--- src/rtl/note_sequencer.sv ---
// Single-voice pattern player: fetches {end, pitch, duration} entries from a
// synchronous ROM, loads the external duration counter and drives pitch/gate.
//
// state  | meaning
// IDLE   | waiting for start; outputs quiet
// FETCH  | ROM read issued at current address
// DECODE | ROM data valid; load note or handle end marker
// PLAY   | note sounding until the duration counter reports done
module note_sequencer #(
  parameter int ADDR_WIDTH  = 8,
  parameter int PITCH_WIDTH = 6
) (
  input  logic                   i_clk,
  input  logic                   i_rst,
  input  logic                   i_start,
  input  logic [ADDR_WIDTH-1:0]  i_start_addr,
  input  logic                   i_stop,
  input  logic                   i_loop,
  output logic [ADDR_WIDTH-1:0]  o_rom_addr,
  output logic                   o_rom_rd,
  input  logic [PITCH_WIDTH+5:0] i_rom_data,
  output logic                   o_dur_load,
  output logic [4:0]             o_duration,
  input  logic                   i_dur_done,
  output logic                   o_dur_clear,
  output logic [PITCH_WIDTH-1:0] o_pitch,
  output logic                   o_gate,
  output logic                   o_note_strobe,
  output logic                   o_busy,
  output logic                   o_finished
);

  typedef enum logic [1:0] {S_IDLE, S_FETCH, S_DECODE, S_PLAY} state_t;

  state_t                 state_q;
  logic [ADDR_WIDTH-1:0]  addr_q;
  logic [ADDR_WIDTH-1:0]  start_addr_q;
  logic [PITCH_WIDTH-1:0] pitch_q;
  logic                   gate_q;
  logic                   note_strobe_q;
  logic                   finished_q;
  logic                   dur_clear_q;

  logic                   end_mark;
  logic [PITCH_WIDTH-1:0] rom_pitch;

  assign end_mark  = i_rom_data[PITCH_WIDTH+5];
  assign rom_pitch = i_rom_data[PITCH_WIDTH+4:5];

  always_ff @(posedge i_clk) begin
    if (i_rst) begin
      state_q       <= S_IDLE;
      addr_q        <= '0;
      start_addr_q  <= '0;
      pitch_q       <= '0;
      gate_q        <= 1'b0;
      note_strobe_q <= 1'b0;
      finished_q    <= 1'b0;
      dur_clear_q   <= 1'b0;
    end else begin
      note_strobe_q <= 1'b0;
      finished_q    <= 1'b0;
      dur_clear_q   <= 1'b0;
      if (i_stop && state_q != S_IDLE) begin
        // Counter only holds a live duration once DECODE has issued a load.
        state_q     <= S_IDLE;
        pitch_q     <= '0;
        gate_q      <= 1'b0;
        dur_clear_q <= (state_q == S_PLAY) || (state_q == S_DECODE && !end_mark);
      end else begin
        case (state_q)
          S_IDLE: begin
            if (i_start && !i_stop) begin
              addr_q       <= i_start_addr;
              start_addr_q <= i_start_addr;
              state_q      <= S_FETCH;
            end
          end
          S_FETCH: state_q <= S_DECODE;
          S_DECODE: begin
            if (end_mark) begin
              // An end marker at the start address means an empty pattern.
              if (i_loop && addr_q != start_addr_q) begin
                addr_q  <= start_addr_q;
                state_q <= S_FETCH;
              end else begin
                state_q    <= S_IDLE;
                pitch_q    <= '0;
                gate_q     <= 1'b0;
                finished_q <= 1'b1;
              end
            end else begin
              pitch_q       <= rom_pitch;
              gate_q        <= (rom_pitch != '0);
              note_strobe_q <= 1'b1;
              addr_q        <= addr_q + ADDR_WIDTH'(1);
              state_q       <= S_PLAY;
            end
          end
          S_PLAY: begin
            if (i_dur_done) state_q <= S_FETCH;
          end
          default: state_q <= S_IDLE;
        endcase
      end
    end
  end

  assign o_rom_addr    = addr_q;
  assign o_rom_rd      = (state_q == S_FETCH);
  assign o_dur_load    = (state_q == S_DECODE) && !end_mark;
  assign o_duration    = i_rom_data[4:0];
  assign o_dur_clear   = dur_clear_q;
  assign o_pitch       = pitch_q;
  assign o_gate        = gate_q;
  assign o_note_strobe = note_strobe_q;
  assign o_busy        = (state_q != S_IDLE);
  assign o_finished    = finished_q;

endmodule

--- config.mk ---
export PLATFORM = asap7
export DESIGN_NAME = note_sequencer
export DESIGN_NICKNAME = d
export VERILOG_FILES = /design/src/rtl/note_sequencer.sv
export SDC_FILE = /design/constraint.sdc
export NUM_CORES = 1
export LEC_CHECK = 0
export ABC_CLOCK_PERIOD_IN_PS = 520
export BUFFER_PORTS_ARGS = -buffer_cell BUFx2_ASAP7_75t_R
export CORE_UTILIZATION = 57
export CORNER = TC
export DETAILED_ROUTE_END_ITERATION = 10
export PLACE_DENSITY_LB_ADDON = 0.1
export SETUP_SLACK_MARGIN = 40.0
export SLEW_MARGIN = 30
export SYNTH_ARGS = -nofsm -noshare
export SYNTH_HDL_FRONTEND = slang
export SYNTH_SLANG_ARGS = --single-unit
--- constraint.sdc ---
# times in ps, capacitances in fF
create_clock -name i_clk -period 520 [get_ports i_clk]
set_input_delay 52 -clock i_clk [delete_from_list [all_inputs] [get_ports i_clk]]
set_output_delay 52 -clock i_clk [all_outputs]
set_load 3 [all_outputs]
# Word level (Yosys, flattened, before mapping)
# Cells that the tools add are included.
classes:
  add_sub_neg: 1
  eq_ne: 8
  muxes: 15
  bitwise: 3
  reduce_logical: 19
ops:
  columns: ["cell", "n"]
  rows:
  - ["8-bit two-way mux", 3]
  - ["8-bit one-hot mux with 2 select lines", 1]
  - ["6-bit two-way mux", 2]
  - ["8-bit by 1-bit adder with 8-bit output (second input constant)", 1]
  - ["8-bit != test", 1]
  - ["2-bit one-hot mux with 4 select lines", 1]
  - ["2-bit two-way mux", 3]
  - ["2-bit != test (second input constant)", 3]
  - ["6-bit nonzero test", 1]
  - ["1-bit two-way mux", 5]
  - ["2-bit == test (second input constant)", 2]
  - ["1-bit logical AND", 4]
  - ["2-bit AND reduction", 2]
  - ["4-bit AND reduction", 1]
  - ["2-bit nonzero test", 2]
  - ["2-bit OR reduction", 2]
  - ["4-bit OR reduction", 1]
  - ["3-bit != test (second input constant)", 1]
  - ["1-bit NOT", 3]
  - ["3-bit AND reduction", 1]
  - ["3-bit OR reduction", 1]
  - ["2-bit by 1-bit == test with 1-bit output (second input constant)", 1]
  - ["1-bit logical NOT", 2]
  - ["2-bit logical NOT", 1]
  - ["1-bit logical OR", 1]
totals:
  ff_bits: 28
  in_bits: 26
  out_inout_bits: 26
  elab_cells: 54

# Longest topological paths before layout
# Gate-level depths: netlist of run 1.
depth:
  ltp_word: 5
  ltp_mapped: 7

# Least setup slack after synthesis of run 1
# Ideal clock, no wire load.
synth_timing:
  path_kind: "reg-to-reg"
  from: "register state_q[1]"
  to: "register addr_q[3] (netlist: o_rom_addr[3])"
  setup_ps: 21.4
  arrival_time_ps: 245.2
  required_time_ps: 498.6
  setup_slack_ps: 253.4
  stages_incl_launch_ff: 7
  path_buffers: 1
  period_less_slack_ps: 266.6
  path_cell_list: "DFFHQNx1 -> INVx1 -> OA211x2 -> OA211x2 -> BUFx6f -> OR4x1 -> OAI21x1"
synth_between:
  elab_chain_cells: 4
synth_rtl:
  columns: ["element", "line_no", "source"]
  rows:
  - ["from (decl)", "35", "state_t state_q;"]
  - ["from (signal assigned)", "52", "state_q <= S_IDLE;"]
  - ["from (signal assigned)", "66", "state_q <= S_IDLE;"]
  - ["from (signal assigned)", "76", "state_q <= S_FETCH;"]
  - ["branches (longest 4 deep; another with 4-bit AND reduction)", null, null]
  - ["to (signal assigned)", "74", "addr_q <= i_start_addr;"]
  - ["to (signal assigned)", "84", "addr_q <= start_addr_q;"]
  - ["to (signal assigned)", "96", "addr_q <= addr_q + ADDR_WIDTH'(1);"]
  - ["to (decl)", "36", "logic [ADDR_WIDTH-1:0] addr_q;"]
# Parallel ways; which one is timed is not known.
# A chain may end at the register's enable or synchronous reset.

# Worst setup path after layout of run 1
layout_timing:
  from: "register state_q[0]"
  to: "output port o_dur_load"
layout_between:
  elab_chain_cells: 2
layout_rtl:
  columns: ["element", "line_no", "source"]
  rows:
  - ["2-bit == test", "111", "assign o_dur_load = (state_q == S_DECODE) && !end_mark;"]
  - ["1-bit logical AND", "111", null]
  - ["to (decl)", "22", "output logic o_dur_load,"]
# No other way between the ends.

==> key figures, run 1 <==
Pwr
  • Peak VDD IR: around 2.0 mV
  • P_leak: 23.4 nW
  • Pwr Density: between 5000 and 6000 nW/µm²

Global routing
  • Number of global-route vias before repair: between 1.5k and 2k
  • First-pass GRT wire length: 815 µm
  • Grt ovf: 0
  • Largest net degree at the start of global routing: 17
  • GRT Total Usage: 0.0846

Finish
  • Post-layout nets: 253
  • Share of cells above drive strength 1: 0.358
  • Post-Layout Cell Count: around 270
  • N_diodes: 0
  • Commonest cells after routing, fill and taps aside: 44 x BUFx2, 33 x INVx1, 28 x DFFHQNx1
  • Most common cell after layout, fill and taps aside: BUFx2
  • Layout area overhead: 13.0%

Synth
  • Synth top area share: 0.334
  • Synth Area per Inst: about 0.12 µm²
  • Main flop type after synthesis: DFFHQNx1
  • Mapped Cells: just under 200
  • Post-synthesis sequential area ratio: 0.334
  • Ys Warns: 1
  • Async S/R FF share, synth: 0
  • Synth top area cells: DFFHQNx1 33%, OA211x2 6.2%, NAND2x1 6.1%
  • Synth cell types: 32
  • Yosys reg bits: 28
  • Synth Net Count: approximately 220
  • Cell accounting for the most synthesized area: DFFHQNx1
  • Synthesized area: approximately 24 µm²

Critical path
  • Crit path DAT: between 300 and 400 ps
  • Worst Setup Start Kind: flop
  • CP dominant cell by count: INVx1
  • CP cell instances: INVx1 -> OR3x1 -> INVx1 -> BUFx2
  • RR Endpoint: o_rom_addr[3]
  • Depth of the most critical reg-to-reg path: 6
  • Crit-path max FO: 11
  • Critical-path top delay cell: DFFHQNx1
  • CP max stage delay: about 96 ps
  • FF-to-FF setup slack: approximately 220 ps
  • Reg2reg start: state_q[0]
  • Worst Path Required: about 470 ps
  • CP Class: flop to primary output
  • Kind of end point of the critical path: primary output

Timing
  • Worst-margin pin slew: ~140 ps
  • Final Max Tran Viols: 0
  • Worst Slack Setup Final: 151 ps
  • Final Critical Period: ~370 ps
  • Layout Skew: 5.84 ps
  • Worst Hold Margin: 15.9 ps
  • Final setup fails: 0
  • Tcrit/Tclk final: 0.710
  • RSZ-0062 raised after global routing: false
  • Final Hold Viols: 0
  • Setup TNS: 0 ps
  • Fmax achieved: 2710 MHz
  • Slew headroom: 0.558

CTS
  • Post-cts resize count: 0
  • Clock net sink count: 28
  • CTS tree: done
  • Clock root buffer: BUFx2
  • H-tree depth reported by CTS: 1
  • Postcts setup bufs: 0
  • CTS buffer count: 3
  • Clock-pin slew of the registers on the worst-case setup and hold paths: ~47 ps
  • CTS max path bufs: 2
  • Worst-Skew Late Latency: 53 ps
  • Hold Buf Count CTS: 0

Run status
  • Outcome: complete, no violations

Detailed routing
  • M3 WL: around 240 µm
  • Initial DRC count: 24
  • Via count: approximately 1.9k
  • Final ANT Viol Nets: 0
  • Via density: between 6 and 7
  • 1st-pass router iterations: 4
  • Wire length per cell: 1.87 µm
  • DRC viols: 0
  • Routed WL: approximately 510 µm
  • DR WL M4: approximately 58 µm
  • Wire length on M2: around 180 µm

Placement
  • RePlAce Congestion: slightly above 0.5
  • PortBufs: just over 40
  • Final HPWL DP: around 390 µm
  • DP Cell Count: between 200 and 300
  • Setup WS pre-CTS: approximately 220 ps

Floorplan
  • Core ar.: 40.2 µm²
  • Chip height: ~8.6 µm
  • Ports: 52
  • Die ar.: roughly 73 µm²
  • FP Rows: 23
  • Initial core utilization: 0.608
  • Chip width: 8.55 µm

Hold path
  • Hold depth: 2
  • Hold Crit Endpoint: o_dur_clear
  • Hold path startpoint: i_stop
  • Hold Path Class: primary input to flop

Run
  • Max-cap violations: 0
==> worst max-delay path: cells and delay by family (launching register included) <==
family / cells / cell delay [ps]
buf+inv: 3 / 108
flops: 1 / 96
simple gates: 1 / 61
==> report_power, final <==
| group | internal [mW] | total [mW] | switching (mW) |
|---|---|---|---|
| clock network | 0.00951 | 0.0287 | 0.0192 |
| logic | 0.0193 | 0.0390 | 0.0197 |
| registers | 0.0688 | 0.0750 | 0.00623 |
==> sequential cells by signal (all words and copies together) (netlist names) <==
| signal | cells |
|---|---|
| o_rom_addr | 8 |
| start_addr_q | 8 |
| o_pitch | 6 |
| state_q | 2 |
| o_dur_clear | 1 |
| o_finished | 1 |
| o_gate | 1 |
| o_note_strobe | 1 |
==> synthesized netlist by cell type (2+ instances only) <==
master / instances
OAI21x1: 9
AND3x1: 10
OR3x1: 8
XOR2x2: 6
AO221x1: 4
NOR2x1: 2
AOI21x1: 2
OA211x2: 13
BUFx3: 2
OA21x2: 5
XOR2x1: 2
AND2x2: 3
AO32x1: 7
AND4x1: 2
XNOR2x2: 3
AO21x1: 3
AOI211x1: 2
BUFx2: 12
OR2x2: 4
DFFHQNx1: 28
NAND2x1: 17
BUFx6f: 3
INVx1: 33
OR4x1: 10
==> kinds of logic after synthesis <==
group                     share of synthesized area
and+or+nand+nor                               0.243
buffers and inverters                         0.120
AOI/OAI and AO/OA                             0.223
DFF                                           0.334
xor gates and xnor gates                     0.0804
==> stage by stage <==
step            util  power (mW)  area [µm²]
5_1_grt        0.687       0.146        27.7
6_report       0.687       0.143        27.7
4_1_cts        0.687       0.142        27.7
3_3_place_gp   0.679       0.116        27.3
2_1_floorplan      -       0.111        24.5
3_5_place_dp   0.679       0.116        27.3
==> metal layers <==
metal / share of wire / track usage / vias up
M5: 0.057 / 0.0349 / 0
M7: 0 / 0 / -
M6: 0 / 0 / 0
M3: 0.47 / 0.162 / 139
M4: 0.11 / 0.0318 / 39
M1: - / - / 729
M2: 0.35 / 0.185 / 979
==> area by class of cell <==
type / count / area, µm²
Sequential cell: 28 / 8.16
Clock buffer: 4 / 0.335
Fill cell: 225 / 12.6
Tap cell: 46 / 1.34
Timing Repair Buffer: 41 / 2.99
Multi-Input combinational cell: 120 / 13.4
Inverter: 33 / 1.44
==> worst max path at each step <==
stage / start / to / slack [ps] / depth (start not counted)
2_1_floorplan: state_q[1] / o_rom_addr[3] / 253 / 6
3_3_place_gp: state_q[0] / o_dur_load / 226 / 4
3_5_place_dp: state_q[0] / o_dur_load / 219 / 4
4_1_cts: state_q[0] / o_dur_load / 153 / 4
5_1_grt: state_q[0] / o_dur_load / 134 / 4
6_report: state_q[0] / o_dur_load / 151 / 4
(Power assumes the default switching activity.)
==> run 2: changes to the inputs <==
ABC_AREA = 1   (was unset)
ABC_CLOCK_PERIOD_IN_PS = 330   (was 520)
CORE_UTILIZATION = 48   (was 57)
clock period = 330 ps   (was 520 ps; I/O delays follow)
==> run 2 against run 1 <==
  * Sequential power grew 64%
  * Clock skew about the same
  * Synthesized area grew 4.0%
  * Global-route usage shrank 1.3 points
  * Power grew 96%
  * Count of clock-buffer cells in the layout decreased by 1
  * Largest cell class unchanged
  * Worst setup slack worse by 99 ps
  * Final cell count up 14%
  * Synthesized cell count up 6.1%
==> key figures, run 2 <==
Global routing
  • Number of global-route vias before repair: ~1.8k
  • Largest net degree at the start of global routing: 19
  • Grt ovf: 0
  • First-pass GRT wire length: 799 µm
  • GRT Total Usage: 0.0716

Floorplan
  • Chip width: 9.28 µm
  • Chip height: slightly above 9 µm
  • Core ar.: about 51 µm²
  • Ports: between 50 and 60
  • FP Rows: 26
  • Die ar.: approximately 86 µm²
  • Initial core utilization: 0.501

Detailed routing
  • Via count: approximately 1.9k
  • Final ANT Viol Nets: 0
  • Routed WL: roughly 480 µm
  • Wire length per cell: roughly 1.5 µm
  • DRC viols: 0
  • 1st-pass router iterations: 2
  • Initial DRC count: 38
  • Via density: 6.02

Timing
  • Layout Skew: between 5 and 6 ps
  • Final Max Tran Viols: 0
  • Fmax achieved: approximately 3600 MHz
  • Slew headroom: 0.470
  • Final setup fails: 0
  • RSZ-0062 raised after global routing: false
  • Tcrit/Tclk final: 0.843
  • Final Hold Viols: 0
  • Worst-margin pin slew: roughly 170 ps
  • Final Critical Period: between 200 and 300 ps
  • Setup TNS: 0 ps

CTS
  • CTS max path bufs: 2
  • Clock-pin slew of the registers on the worst-case setup and hold paths: between 50 and 60 ps
  • CTS tree: done
  • CTS buffer count: 3
  • H-tree depth reported by CTS: 1
  • Clock net sink count: 28
  • Clock root buffer: BUFx2
  • Worst-Skew Late Latency: roughly 53 ps

Critical path
  • Depth of the most critical reg-to-reg path: 7
  • RR Endpoint: o_rom_addr[3]
  • Worst Setup Start Kind: flop
  • Reg2reg start: o_rom_addr[7]
  • Setup crit start: state_q[1]
  • Crit path DAT: 245 ps
  • Kind of end point of the critical path: primary output
  • Crit-path max FO: 13
  • FF-to-FF setup slack: between 60 and 70 ps
  • Worst Path Required: between 200 and 300 ps
  • Crit path to: o_dur_load
  • CP Class: flop to primary output

Pwr
  • Total power draw: about 280 µW
  • Pwr Density: ~9100 nW/µm²
  • Comb power frac: 0.409
  • Internal: about 180 µW
  • P_sw: about 100 µW
  • Flop pwr share: 0.439
  • Peak VDD IR: 1.88 mV
  • Sw frac: 0.373
  • Power share of the clock group: 0.152
  • P_leak: 25.7 nW

Synth
  • Main flop type after synthesis: DFFHQNx1
  • Yosys reg bits: 28
  • Most common cell in the netlist: INVx1
  • Post-synthesis sequential area ratio: 0.321
  • Synth Net Count: 236
  • Synth top area cells: DFFHQNx1 32%, NOR2x1 8.9%, NAND2x1 7.9%
  • Cell accounting for the most synthesized area: DFFHQNx1
  • Synth top area share: 0.321
  • Ys Warns: 1
  • Commonest cells in the netlist: 36 x INVx1, 28 x DFFHQNx1, 26 x NOR2x1
  • Async S/R FF share, synth: 0
  • Synth cell types: 26
  • Synthesized area: between 20 and 30 µm²
  • Synth Area per Inst: 0.121 µm²
  • Mapped Cells: 210

Finish
  • Share of cells above drive strength 1: 0.376
  • Post-layout nets: about 290
  • Commonest cells after routing, fill and taps aside: 51 x BUFx2, 36 x INVx1, 27 x DFFHQNx1
  • N_diodes: 0
  • Layout area overhead: 20.0%
  • Most common cell after layout, fill and taps aside: BUFx2

Run
  • Max-cap violations: 0

Placement
  • Final HPWL DP: about 370 µm
  • PortBufs: between 40 and 50
  • RePlAce Congestion: roughly 0.52

Hold path
  • Hold Path Class: primary input to flop
  • Hold depth: 3

Run status
  • Outcome: complete, no violations
==> run 2: how the worst min path moves through the flow <==
stage,from,endpoint
after floorplan,i_rom_data[6],o_gate
after global placement,i_rom_data[7],o_pitch[2]
after detailed placement,i_rom_data[7],o_pitch[2]
after CTS,i_rst,o_finished
after global routing,i_dur_done,state_q[0]
final,i_stop,o_note_strobe
==> run 2: critical path, stage by stage (launching register included) <==
cell      delay (ps)
DFFHQNx1          70
INVx3             15
NAND2x2           17
NOR2x2            19
BUFx3             36
BUFx2             33
==> run 2: power groups by stage <==
stage               logic [mW]  clock network, mW  registers [mW]
finish                   0.114             0.0425           0.123
global route             0.120             0.0458           0.123
global placement         0.109                  0           0.128
detailed placement       0.109                  0           0.128
CTS                      0.113             0.0439           0.123
floorplan               0.0920                  0           0.127
==> run 2: metal layers <==
layer  wire length (µm)  track usage
M6                    0            0
M5                   21       0.0251
M7                    0            0
M3                  229        0.142
M2                  191        0.156
M4                   36       0.0246
==> run 2: kinds of logic (layout without fill, tap and decap cells) <==
group                     count (synthesis)  in the layout  synth area share
xor gates and xnor gates                 11             11            0.0693
buffers and inverters                    48             96            0.0990
AOI/OAI and AO/OA                        55             55             0.249
and+or+nand+nor                          68             68             0.262
DFF                                      28             28             0.321
==> run 2: metrics by stage <==
stage / setup slack, ps / hold slack [ps] / std cells / util / instance area [µm²]
floorplan: 82.1 / 43.1 / 210 / - / 25.5
global placement: 56.2 / 63.0 / 295 / 0.577 / 29.3
detailed placement: 50.7 / 63.4 / 295 / 0.577 / 29.3
CTS: 47.3 / 0.132 / 308 / 0.597 / 30.3
global route: 41.3 / 1.36 / 310 / 0.602 / 30.6
finish: 51.8 / 0.930 / 310 / 0.602 / 30.6
==> run 2: repair_timing <==
item | 4_1_cts | 5_1_grt
pin swaps | 1 | 1
hold buffers | 6 | 1
resized for setup | 1 | 0
hold endpoints to repair | 7 | 1
setup endpoints to repair | 1 | 4
setup buffers | 3 | 1
==> run 2: cell type report <==
type | instances | area, µm²
Sequential cell | 28 | 8.18
Fill cell | 290 | 20.2
Clock inverter | 1 | 0.0729
Tap cell | 52 | 1.52
Timing Repair Buffer | 54 | 4.08
Clock buffer | 3 | 0.219
Multi-Input combinational cell | 134 | 14.8
Inverter | 38 | 1.71
==> run 3: changes to the inputs <==
ABC_CLOCK_PERIOD_IN_PS = 240   (was 330)
clock period = 240 ps   (was 330 ps; I/O delays follow)
==> run 3 against run 2 <==
  * The run now ends with negative setup slack unresolved
  * Register-to-register slack worse by 64 ps
  * Core utilization up 15 points
  * Count of clock-buffer cells in the layout up 1
  * Final cell count up 17%
  * Combinational power up 110%
  * First-iteration DRC count down 63%
  * Via count up 13%
  * Hold slack better by 5.0 ps
  * Critical path type is now flop to flop
==> key figures, run 3 (same netlist as run 2, synthesis figures left out) <==
Placement
  • Final HPWL DP: roughly 380 µm
  • RePlAce Congestion: 0.527
  • PortBufs: 41
  • Dpl cell area: 32.0 µm²

Detailed routing
  • Initial DRC count: 14
  • DRC viols: 0
  • Routed WL: approximately 560 µm
  • Via density: between 5 and 6
  • 1st-pass router iterations: 2
  • Via count: roughly 2.1k
  • Final ANT Viol Nets: 0
  • Wire length per cell: between 1.5 and 2 µm

Timing
  • Fmax achieved: 4100 MHz
  • Final setup fails: 9
  • Layout Skew: just over 6 ps
  • Slew headroom: 0.805
  • Final Max Tran Viols: 0
  • Worst-margin pin slew: between 60 and 70 ps
  • Worst Slack Setup Final: -3.96 ps
  • Tcrit/Tclk final: 1.02
  • Final Hold Viols: 0
  • RSZ-0062 raised after global routing: true
  • Setup TNS: -17.3 ps
  • Final Critical Period: 244 ps

Critical path
  • Crit path DAT: roughly 290 ps
  • CP bufs+invs: 3
  • Reg2reg start: state_q[0]
  • Crit-path max FO: 8
  • CP top delay family: flip-flops
  • CP cell instances: BUFx6f -> AND2x4 -> NAND2x2 -> OA21x2 -> INVx2 -> OAI21x1 -> BUFx6f -> NOR2x1 -> NOR2x1
  • Crit path to: o_rom_addr[4]
  • CP max stage delay: 77 ps
  • Depth of the most critical reg-to-reg path: 9
  • Kind of end point of the critical path: flop
  • Setup crit start: state_q[0]
  • FF-to-FF setup slack: -4 ps
  • Critical-path top delay cell: DFFHQNx2
  • CP Class: flop to flop
  • Worst Path Required: about 280 ps
  • Crit path depth: 9
  • RR Endpoint: o_rom_addr[4]
  • Worst Setup Start Kind: flop

Finish
  • Most common cell after layout, fill and taps aside: BUFx2
  • Area of the multi-input gates: about 16 µm²
  • Layout area overhead: 50.3%
  • Fillers: around 280
  • Commonest cells after routing, fill and taps aside: 51 x BUFx2, 32 x BUFx3, 27 x DFFHQNx1
  • Share of cells above drive strength 1: 0.569
  • N_diodes: 0
  • Final instance area: 38.3 µm²
  • Final core occ: 0.753
  • Reg area: roughly 8 µm²
  • Post-layout nets: 338

Floorplan
  • Initial core utilization: 0.501
  • Chip height: 9.28 µm
  • Ports: 52
  • Core ar.: 50.8 µm²
  • FP Rows: 26
  • Die ar.: 86.2 µm²
  • Chip width: between 9 and 10 µm

Global routing
  • First-pass GRT wire length: 896 µm
  • GRT Total Usage: 0.0798
  • Grt ovf: 0
  • Number of global-route vias before repair: around 2.0k
  • Largest net degree at the start of global routing: 19

CTS
  • CTS buffer count: 3
  • Clock root buffer: BUFx2
  • CTS max path bufs: 2
  • Worst-Skew Late Latency: 54 ps
  • Clock net sink count: 28
  • CTS tree: done
  • H-tree depth reported by CTS: 1
  • Clock-pin slew of the registers on the worst-case setup and hold paths: between 40 and 50 ps

Run status
  • Failing checks: negative setup slack
  • Outcome: complete, but fails checks

Run
  • Max-cap violations: 0

Pwr
  • Peak VDD IR: approximately 3 mV
  • Total power draw: 472 µW
  • Pwr Density: 12300 nW/µm²
  • P_leak: between 40 and 50 nW

Hold path
  • Hold depth: 4
  • Hold Path Class: primary input to flop
## run 3: cell count changes in the layout (fill, tap and decap cells not counted), moves of 2 or more
cell     change
BUFx12f      +2
INVx3        +5
INVx4        +3
NAND2x1     -15
BUFx3       +27
BUFx6f      +23
BUFx4f       +2
NOR2x1       -2
INVx1       -10
NAND2x2     +15
NOR2x2       +2
## run 3: area by class of cell
class                           instances  area share
Multi-Input combinational cell        134       0.412
Timing Repair Buffer                  107       0.273
Clock buffer                            4     0.00876
Tap cell                               52      0.0396
Sequential cell                        28       0.214
Inverter                               38      0.0530
## run 3: metrics by stage
step                      setup slack [ps]  hold WS (ps)  instances
after detailed placement             -2.51          48.1        323
after floorplan                      -5.35          31.5        210
after global placement               -1.08          48.1        323
after CTS                           -0.285          6.11        359
final                                -3.96          5.97        363
after global routing                 -13.3          5.20        363
## run 3: per-layer routing
layer | track usage | wire, µm | vias to the layer above
M6 | 0 | 0 | 0
M1 | - | - | 864
M3 | 0.159 | 273 | 109
M5 | 0.0335 | 27 | 0
M2 | 0.173 | 213 | 1097
M7 | 0 | 0 | -
M4 | 0.0222 | 42 | 37
## run 3: worst min path at each step
stage	start	end	slack, ps
CTS	i_rom_data[5]	o_pitch[0]	6
finish	i_rom_data[5]	o_pitch[0]	6
floorplan	i_dur_done	state_q[0]	31
global placement	i_rom_data[0]	o_duration[0]	48
global route	i_dur_done	state_q[0]	5
detailed placement	i_rom_data[0]	o_duration[0]	48
## run 3: timing repair
item | 4_1_cts | 5_1_grt
resized for setup | 62 | 16
setup endpoints to repair | 37 | 37
pin swaps | 23 | 22
setup buffers | 14 | 4
hold buffers | 17 | 0
hold endpoints to repair | 18 | 0
cloned | 1 | 0
## run 3: tightest hold or removal path, stage by stage
cell	delay, ps
BUFx2	15
BUFx2	18
NAND2x1	13
AOI21x1	10
## run 3: power by group
part / total (mW) / switching, mW / internal [mW]
Combinational: 0.243 / 0.116 / 0.128
Clock: 0.0639 / 0.0433 / 0.0206
Sequential: 0.164 / 0.00839 / 0.156
Total: 0.472 / 0.168 / 0.304
